`src/rtl/gpu_alu_pkg.sv`:
```
// Shared GPU ALU types: divider FSM state encoding and counter sizing helper.
package gpu_alu_pkg;

  typedef enum logic [1:0] {
    DIV_IDLE,
    DIV_BUSY,
    DIV_DONE
  } div_state_t;

  // One extra bit so the counter can reach WIDTH itself (the fixup cycle).
  function automatic int div_cnt_w(input int width);
    return $clog2(width) + 1;
  endfunction

endpackage

```
`src/rtl/div_seq_sub_borrow.sv`:
```
// Ripple borrow-chain subtractor: out = a - b, bout set when a < b.
module sub_borrow #(
  parameter int WIDTH = 33
) (
  input  logic [WIDTH-1:0] a,
  input  logic [WIDTH-1:0] b,
  output logic [WIDTH-1:0] out,
  output logic             bout
);

  always_comb begin
    logic br;
    br   = 1'b0;
    out  = '0;
    for (int i = 0; i < WIDTH; i++) begin
      out[i] = a[i] ^ b[i] ^ br;
      br     = (~a[i] & b[i]) | (~(a[i] ^ b[i]) & br);
    end
    bout = br;
  end

endmodule

```
`src/rtl/div_seq.sv`:
```
// Multi-cycle restoring divider, one quotient bit per cycle, fixed WIDTH+1 latency.
// Optional signed mode behind macro DIV_SIGNED_EN (adds is_signed port).
module div_seq
  import gpu_alu_pkg::*;
#(
  parameter int WIDTH = 32
) (
  input  logic             clk,
  input  logic             rst_n,
  input  logic             in_valid,
  output logic             in_ready,
  input  logic [WIDTH-1:0] dividend,
  input  logic [WIDTH-1:0] divisor,
`ifdef DIV_SIGNED_EN
  input  logic             is_signed,
`endif
  output logic             out_valid,
  input  logic             out_ready,
  output logic [WIDTH-1:0] quotient,
  output logic [WIDTH-1:0] remainder,
  output logic             div_by_zero
);

  localparam int CW = div_cnt_w(WIDTH);
  localparam logic [CW-1:0] CNT_END = CW'(WIDTH);
  localparam logic [CW-1:0] CNT_ONE = CW'(1);

  div_state_t       state_q, state_d;
  logic [CW-1:0]    cnt_q, cnt_d;
  logic [WIDTH-1:0] rem_q, rem_d;
  logic [WIDTH-1:0] quo_q, quo_d;
  logic [WIDTH-1:0] dvsr_q, dvsr_d;
  logic [WIDTH-1:0] res_quo_q, res_quo_d;
  logic [WIDTH-1:0] res_rem_q, res_rem_d;
  logic             res_dbz_q, res_dbz_d;
`ifdef DIV_SIGNED_EN
  logic             neg_quo_q, neg_quo_d;
  logic             neg_rem_q, neg_rem_d;
`endif

  logic [WIDTH:0]   trial_a, trial_b, trial_diff;
  logic             trial_bout;
  logic             take;

  // quo_q shifts dividend bits out of its MSB while quotient bits enter at the LSB.
  assign trial_a = {rem_q, quo_q[WIDTH-1]};
  assign trial_b = {1'b0, dvsr_q};

  sub_borrow #(.WIDTH(WIDTH + 1)) u_sub (
    .a    (trial_a),
    .b    (trial_b),
    .out  (trial_diff),
    .bout (trial_bout)
  );

  // The difference MSB is always clear when there is no borrow; folding it in is free.
  assign take = ~trial_bout & ~trial_diff[WIDTH];

  always_comb begin
    state_d   = state_q;
    cnt_d     = cnt_q;
    rem_d     = rem_q;
    quo_d     = quo_q;
    dvsr_d    = dvsr_q;
    res_quo_d = res_quo_q;
    res_rem_d = res_rem_q;
    res_dbz_d = res_dbz_q;
`ifdef DIV_SIGNED_EN
    neg_quo_d = neg_quo_q;
    neg_rem_d = neg_rem_q;
`endif
    case (state_q)
      DIV_IDLE: begin
        if (in_valid) begin
          state_d = DIV_BUSY;
          cnt_d   = '0;
          rem_d   = '0;
`ifdef DIV_SIGNED_EN
          neg_rem_d = is_signed & dividend[WIDTH-1];
          neg_quo_d = is_signed & (dividend[WIDTH-1] ^ divisor[WIDTH-1]);
          quo_d     = (is_signed && dividend[WIDTH-1]) ? -dividend : dividend;
          dvsr_d    = (is_signed && divisor[WIDTH-1])  ? -divisor  : divisor;
`else
          quo_d   = dividend;
          dvsr_d  = divisor;
`endif
        end
      end
      DIV_BUSY: begin
        if (cnt_q != CNT_END) begin
          rem_d = take ? trial_diff[WIDTH-1:0] : trial_a[WIDTH-1:0];
          quo_d = {quo_q[WIDTH-2:0], take};
          cnt_d = cnt_q + CNT_ONE;
        end else begin
          state_d   = DIV_DONE;
          res_dbz_d = (dvsr_q == '0);
          res_quo_d = quo_q;
          res_rem_d = rem_q;
`ifdef DIV_SIGNED_EN
          // Divide-by-zero keeps the all-ones quotient; remainder negation restores dividend.
          if (neg_quo_q && (dvsr_q != '0)) res_quo_d = -quo_q;
          if (neg_rem_q) res_rem_d = -rem_q;
`endif
        end
      end
      DIV_DONE: begin
        if (out_ready) state_d = DIV_IDLE;
      end
      default: state_d = DIV_IDLE;
    endcase
  end

  always_ff @(posedge clk) begin
    if (!rst_n) begin
      state_q   <= DIV_IDLE;
      cnt_q     <= '0;
      rem_q     <= '0;
      quo_q     <= '0;
      dvsr_q    <= '0;
      res_quo_q <= '0;
      res_rem_q <= '0;
      res_dbz_q <= 1'b0;
`ifdef DIV_SIGNED_EN
      neg_quo_q <= 1'b0;
      neg_rem_q <= 1'b0;
`endif
    end else begin
      state_q   <= state_d;
      cnt_q     <= cnt_d;
      rem_q     <= rem_d;
      quo_q     <= quo_d;
      dvsr_q    <= dvsr_d;
      res_quo_q <= res_quo_d;
      res_rem_q <= res_rem_d;
      res_dbz_q <= res_dbz_d;
`ifdef DIV_SIGNED_EN
      neg_quo_q <= neg_quo_d;
      neg_rem_q <= neg_rem_d;
`endif
    end
  end

  assign in_ready    = (state_q == DIV_IDLE);
  assign out_valid   = (state_q == DIV_DONE);
  assign quotient    = res_quo_q;
  assign remainder   = res_rem_q;
  assign div_by_zero = res_dbz_q;

endmodule
```
`config.mk`:
```
export PLATFORM = asap7
export DESIGN_NAME = div_seq
export DESIGN_NICKNAME = d
export VERILOG_FILES = /design/src/rtl/gpu_alu_pkg.sv /design/src/rtl/div_seq_sub_borrow.sv /design/src/rtl/div_seq.sv
export SDC_FILE = /design/constraint.sdc
export NUM_CORES = 1
export LEC_CHECK = 0
export BUFFER_PORTS_ARGS = -buffer_cell BUFx2_ASAP7_75t_R
export CORE_MARGIN = 2
export CORE_UTILIZATION = 62
export CORNER = TC
export CTS_CLUSTER_SIZE = 40
export DETAILED_ROUTE_END_ITERATION = 7
export PLACE_DENSITY_LB_ADDON = 0.3
export SYNTH_ARGS = -nofsm -noshare
export SYNTH_HDL_FRONTEND = slang
export SYNTH_SLANG_ARGS = --single-unit
```
`constraint.sdc`:
```
# times in ps, capacitances in fF
create_clock -name clk -period 2100 [get_ports clk]
set_input_delay 105 -clock clk [delete_from_list [all_inputs] [get_ports clk]]
set_output_delay 105 -clock clk [all_outputs]
set_load 5 [all_outputs]
```
==> summary by stage, run 1 <==
Logic synthesis
Of the synthesized area, sequential elements account for 0.417. A synthesized cell averages 0.139 um^2. By area the synthesized netlist is led by DFFHQNx1 (42%), OA211x2 (9.7%), NAND2x1 (7.1%). Summed over all instances, the cell type with the most area after synthesis is DFFHQNx1. The proportion of netlist area held by the largest area contributor is 0.417. For this run, the number of Yosys warnings is 1. The count of unique library cells instantiated by Yosys is 35. The synthesis-stage register bit count is 169. After synthesis the cells add up to 118 um^2. The synthesized net count is 950. The number of standard cells after synthesis is 851.

STA
Setup repair after global routing left no endpoint under its margin. For the final routed database, the setup TNS stands at 0 ps. The total of endpoints with negative setup slack in the final report is 0.

The relative slew slack is 0.130. The final number of hold-violating endpoints is 0. Of the available clock period, the critical path in the final layout requires 0.733. For the pin with the worst max-slew slack, the measured transition is 278 ps. Between clock sinks in the finished design, the worst skew comes to 5.58 ps. The count of final max-slew check failures is 0.

Counting I/O delays and the setup requirement, the final critical path takes 1540 ps. The maximum frequency from static timing analysis is 0.649 GHz. Hold timing on the final database bottoms out at a slack of 52.1 ps.

Worst setup path
Counting cells, the worst reg-to-reg path comes to 65. The required arrival time at the worst endpoint is 2165 ps. The worst setup path is launched from a flop. Following the worst setup path forward leads to its endpoint at rem_q[1].

The cell type with the highest occurrence count on the critical path is FAx1. The maximum fanout encountered on the critical timing path is 34. The startpoint of the most critical setup path is dvsr_q[0]. The terminus of the critical flop-to-flop path is rem_q[1].

The largest single stage delay on the critical path is 93 ps. The element type at the critical path end is a flop. The data arrival time of the critical path is 1605 ps. The slowest stage cell on the critical path is XOR2x2. The startpoint identified for the worst register-to-register timing path is dvsr_q[0]. The slack of the worst reg-to-reg path is 560 ps. The setup path with the least slack is of type flop to flop.

Global routing
Summed over all layers, the global routing overflow is 0. The number of global-route vias before repair came to 7330. Entering global routing, the biggest net connects 106 pins. The wire length of the first global-routing pass is 3.69 mm. The total routing usage reported by global routing is 0.0866.

Die
The overall die width is 17.8 um. The initialized floorplan defines 50 standard-cell rows. The starting density of the core is 0.639. The total die area is 317 um^2. The number of top-level design ports is 135.

The floorplan step set the die height to 17.8 um. The floorplan step defined a core boundary enclosing 185 um^2.

Detailed routing
For this block, the initial DRC count from the detailed router was 292. The number of remaining DRC errors is 0. After detailed routing, the number of vias per cell comes to 7.48. The detailed-route via count is 7830.

The detail route stage leaves a number of antenna-violating nets equal to 0. Summed over all layers, the routed wires come to 2.25 mm. After detailed routing, the average wire length per cell comes to 2.15 um.

The iteration count of the initial detailed-routing pass is 4.

Clocking
In this run, post-CTS hold repair placed 0 buffers. Post-CTS repair changed the size of 0 cells. For this design, the sink count on the clock tree is 169. The clock tree buffer depth is 2. The H-tree was split into 4 levels. In this run the post-CTS setup repair buffer count came out at 0. The CTS tree is built. The clock latency on the worst-skew pair is 84 ps. Clock-pin slew was measured on the worst setup and hold paths at 16 ps. The total CTS buffers is 17. In this run the clock root is driven by a BUFx4.

Power
The power density normalized to cell area is 1970 mW/mm^2. The leakage power is 115 nW. IR analysis of the VDD net gives a maximum drop of 781 uV.

Layout
The layout overhead on the synthesized area is 9.59%. The share of post-route cells with drive strength above 1 is 0.341. The filler cell count is 940.

In the final design database the tool counted 1034 nets. The number of inserted diodes is 0.

Placed design
The global placement routability congestion is 0.561. The wire-length estimate of the detail-placed layout is 1.53 mm. The count of buffers inserted at the top-level ports is 134.

Flow run
The number of maximum-capacitance constraint violations is 0.

Min path
The kind of path behind the tightest hold check is input port to flop.

Run status
The run finished with clean final reports.
[critical path: cells and delay by family (launching register included)]
family,cells,cell delay [ps]
XOR/XNOR,1,93
AO/OA/AOI/OAI,2,43
buffers and inverters,29,532
AND/OR/NAND/NOR,2,50
flip-flops,1,53
adder cells (fa/ha/maj),31,741
[per-stage QoR]
| step | cells | util | total power [mW] | area (um^2) | setup slack [ps] |
|---|---|---|---|---|---|
| floorplan | 851 | - | 0.170 | 118 | 665 |
| global placement | 1016 | 0.671 | 0.174 | 124 | 596 |
| detailed placement | 1016 | 0.671 | 0.175 | 124 | 566 |
| CTS | 1047 | 0.700 | 0.257 | 130 | 551 |
| global route | 1047 | 0.700 | 0.263 | 130 | 479 |
| finish | 1047 | 0.700 | 0.256 | 130 | 560 |
[how the worst min path moves through the flow]
| stage | from | end | slack [ps] | cells after the start |
|---|---|---|---|---|
| final | divisor[8] | dvsr_q[8] | 52 | 2 |
| after global routing | divisor[4] | dvsr_q[4] | 46 | 2 |
| after CTS | divisor[10] | dvsr_q[10] | 50 | 2 |
| after detailed placement | rem_q[19] | rem_q[19] | 62 | 1 |
| after global placement | rem_q[16] | rem_q[16] | 61 | 1 |
| after floorplan | rem_q[10] | rem_q[10] | 59 | 1 |
[cell usage in the layout, fill, tap and decap left out, types with 10 or more instances in the layout]
master      n
INVx1     133
AND2x2     32
AOI21x1    33
OA211x2    98
NAND2x1    96
AND4x1     10
AOI211x1   32
FAx1       31
AO32x1     32
AO21x1     33
BUFx2     137
DFFHQNx1  168
BUFx10     19
OAI22x1    32
[cells in the mapped netlist (all sizes together)]
master,n
AND4,10
OA31,1
AND3,8
INV,135
AND5,4
NAND2,96
OR2,4
OA211,98
DFFHQN,169
AOI21,33
NAND3,3
AO32,32
AND2,33
OR4,1
OAI22,32
OA21,8
AO33,1
AO21,33
BUF,73
AOI211,32
FA,31
NOR2,6
OR5,1
XOR2,1
OR3,3
XNOR2,2
AO221,1
[where the power goes]
part | total, mW | internal, mW | switching, mW
Clock | 0.0839 | 0.0494 | 0.0345
Sequential | 0.113 | 0.105 | 0.00800
Combinational | 0.0592 | 0.0275 | 0.0316
[area by class of cell]
| class | count | area, um^2 | share of cell area |
|---|---|---|---|
| timing repair buffer | 138 | 10.2 | 0.0785 |
| multi-input combinational | 474 | 56.0 | 0.432 |
| clock buffer | 28 | 5.10 | 0.0394 |
| sequential | 169 | 49.3 | 0.380 |
| clock inverter | 3 | 0.248 | 0.00191 |
| tap | 100 | 2.92 | 0.0225 |
| inverter | 135 | 5.93 | 0.0458 |
[sequential cells by signal, summed over array words and instances (netlist names)]
name / count
dvsr_q: 32
quo_q: 32
quotient: 32
rem_q: 32
remainder: 32
cnt_q: 6
state_q: 2
div_by_zero: 1
[per-layer routing]
metal,vias to the layer above,track usage,wire length (um)
M1,3015,-,-
M2,4293,0.190,841
M3,429,0.164,1070
M4,93,0.0410,240
M5,0,0.0310,99
M6,0,0,0
M7,-,0,0
[cell families after synthesis]
kind of cell	after synthesis	share of synthesized area
buf+inv	208	0.110
flops	169	0.417
compound gates	271	0.283
simple gates	169	0.132
fa+ha+maj	31	0.0535
xor+xnor	3	0.00407
Power figures use the tool's default switching activity.
==> inputs of run 2 (changes only) <==
--- a/config.mk
+++ b/config.mk
@@ -7,7 +7,7 @@
 export LEC_CHECK = 0
 export BUFFER_PORTS_ARGS = -buffer_cell BUFx2_ASAP7_75t_R
 export CORE_MARGIN = 2
-export CORE_UTILIZATION = 62
+export CORE_UTILIZATION = 52
 export CORNER = TC
 export CTS_CLUSTER_SIZE = 40
 export DETAILED_ROUTE_END_ITERATION = 7
==> constraint.sdc (replaced) <==
# times in ps, capacitances in fF
create_clock -name clk -period 1345 [get_ports clk]
set_input_delay 67.25 -clock clk [delete_from_list [all_inputs] [get_ports clk]]
set_output_delay 67.25 -clock clk [all_outputs]
set_load 5 [all_outputs]
==> run 2 against run 1 <==
- the run now ends with negative setup slack unresolved
- clock skew up 5.4 ps
- sequential cell count unchanged
- first-iteration DRC count down 4.8%
- global-route usage down 0.98 points
- critical endpoint is now rem_q[6]
- largest cell class unchanged
- largest power group unchanged
==> summary by stage, run 2 (synthesis results as in run 1) <==
Layout
Highest-count cells in the layout ignoring fill and taps: DFFHQNx1 (168), BUFx2 (134), INVx1 (133) (was DFFHQNx1 (168), BUFx2 (137), INVx1 (133)). The number of inserted diodes came to 0 (unchanged). The final core utilization is 0.595 (was 0.700). The area of all placed cells without fillers is 133 um^2 (was 130 um^2).

The final layout net count was 1051 (was 1034). The layout overhead on the synthesized area is 12.1% (was 9.59%). The non-filler instance count after layout came to 1075 (was 1047). The share of post-route cells with drive strength above 1 is 0.354 (was 0.341). The most frequent standard cell in the layout excluding fill and tap cells is DFFHQNx1 (unchanged). The filler cell count came to 1184 (was 940).

Placed design
The placed cell count was 1043 (was 1016). The post-DP HPWL is 1.58 mm (was 1.53 mm). The post-placement worst setup slack is -138 ps (was 566 ps). The count of buffers inserted at the top-level ports is 134 (unchanged).

The cell area after placement came to 126 um^2 (was 124 um^2). The global placement routability congestion is 0.550 (was 0.561).

Min path
The kind of path behind the tightest hold check was input port to flop (unchanged).

Die
The chip height is 19.1 um (was 17.8 um). The number of top-level design ports came to 135 (unchanged). The core area was 223 um^2 (was 185 um^2). The overall die width is 19.1 um (was 17.8 um).

The starting density of the core is 0.531 (was 0.639). The number of standard-cell rows in the floorplan is 55 (was 50). The total die area is 364 um^2 (was 317 um^2).

Global routing
The largest net degree at the start of global routing came to 93 (was 106). The sum of overflow across all layers after global routing is 0 (unchanged). The wire length of the first global-routing pass was 3.68 mm (was 3.69 mm). The total routing usage reported by global routing is 0.0768 (was 0.0866). The number of global-route vias before repair was 7151 (was 7330).

Worst setup path
The maximum fanout encountered on the critical timing path is 27 (was 34). The startpoint type of the worst setup path is a flop (unchanged). The slowest stage cell on the critical path is DFFHQNx1 (was XOR2x2). The biggest cell delay along the critical path is 54 ps (was 93 ps). The buffering stage count on the worst path with inverters included is 30 (was 29). The cell family contributing the most delay on the critical path is adder cells (unchanged). The element type at the critical path end is a flop (unchanged). The type of the worst setup path is flop to flop (unchanged). The data arrival time of the critical path is 1560 ps (was 1605 ps).

The cell type with the highest occurrence count on the critical path is FAx1 (unchanged). The required arrival time at the worst endpoint is 1407 ps (was 2165 ps).

STA
The minimum period implied by the final worst setup slack is 1499 ps (was 1540 ps). The post-route clock period utilization is 1.11 (was 0.733). The relative slew slack is 0.248 (was 0.130).

The minimum hold slack was 8.07 ps (was 52.1 ps). The actual slew at the worst max-slew pin is 241 ps (was 278 ps). The final number of hold-violating endpoints is 0 (unchanged). The least setup slack across all paths after layout was -154 ps (was 560 ps). The maximum frequency from static timing analysis is 0.667 GHz (was 0.649 GHz). The worst clock skew is 11.0 ps (was 5.58 ps). The final total negative setup slack came to -4810 ps (was 0 ps). RSZ-0062 raised after global routing: yes (was no). The count of final max-slew check failures was 0 (unchanged). The total of endpoints with negative setup slack in the final report is 33 (was 0).

Clocking
The clock latency on the worst-skew pair is 90 ps (was 84 ps). The clock transition at the registers of the reported paths is 19 ps (was 16 ps). The buffer type at the clock tree root was BUFx4 (unchanged).

The total CTS buffers is 17 (unchanged). The count of hold buffers inserted by post-cts repair was 0 (unchanged). The CTS tree is built (unchanged). The depth of the CTS H-tree is 4 (unchanged). The number of clock sinks came to 169 (unchanged). The clock tree buffer depth is 2 (unchanged).

Detailed routing
The number of remaining DRC errors is 0 (unchanged). The detailed-route via count is 7734 (was 7830). The total length of routed M3 wires is 1.05 mm (was 1.07 mm). The average vias per placed instance was 7.19 (was 7.48). The detailed router's first-iteration violation count was 278 (was 292). The wire length the detailed router placed on M2 is 907 um (was 841 um). The iteration count of the initial detailed-routing pass is 4 (unchanged). The detail-routed net length per standard cell is 2.12 um (was 2.15 um). The sum of routed wire length over all layers was 2.28 mm (was 2.25 mm). The sum of M4 wire segment lengths after detailed routing is 215 um (was 240 um). The remaining antenna violation count is 0 (unchanged).

Power
The leakage power is 120 nW (was 115 nW). The worst supply voltage drop on vdd is 1420 uV (was 781 uV). The power density normalized to cell area is 3150 mW/mm^2 (was 1970 mW/mm^2). The power after layout came to 0.418 mW (was 0.256 mW).

Flow run
The number of maximum-capacitance constraint violations is 0 (unchanged).

Run status
Outcome: finished with violations (was completed). The final reports fail on negative setup slack.
run 2: cell types whose count changed in the layout (fill, tap and decap cells not counted), sizes merged:
cell / previous run / this run
CKINVDC: 0 / 1
INV: 138 / 142
BUF: 166 / 179
run 2: layer usage:
metal / part of all wire / global-route usage
M7: 0 / 0
M5: 0.048 / 0.0275
M3: 0.46 / 0.141
M4: 0.094 / 0.0355
M2: 0.40 / 0.174
M6: 0 / 0
run 2: path summary, 6_finish.rpt:
check                            endpoint       start  slack (ps)  cells after the start
worst max-delay path             rem_q[6]   dvsr_q[0]        -154                     66
worst min-delay path            dvsr_q[2]  divisor[2]           8                      2
worst max register to register   rem_q[6]   dvsr_q[0]        -154                     66
worst min register to register   rem_q[8]    rem_q[8]          61                      1
run 2: cell type report:
cell class	count	area [um^2]	share of cell area
multi-input combinational	474	56.1	0.423
sequential	169	49.3	0.372
timing repair buffer	155	12.0	0.0906
inverter	135	5.93	0.0447
clock buffer	24	5.09	0.0384
tap	110	3.21	0.0242
clock inverter	8	1.01	0.00758
run 2: what timing repair did:
item,4_1_cts,5_1_grt
setup buffers,0,0
setup endpoints to repair,33,33
gates resized for setup,3,1
run 2: worst register-to-register path, delay by kind of cell (launching register included):
family,cells,stage delay (ps)
compound gates,2,39
xor+xnor,1,40
fa+ha+maj,31,731
buf+inv,30,548
flops,1,54
simple gates,2,60
run 2: report_power, final:
part | total [mW] | internal [mW] | switching [mW]
logic | 0.100 | 0.0489 | 0.0515
registers | 0.175 | 0.163 | 0.0117
clock network | 0.142 | 0.0823 | 0.0602
total | 0.418 | 0.294 | 0.123
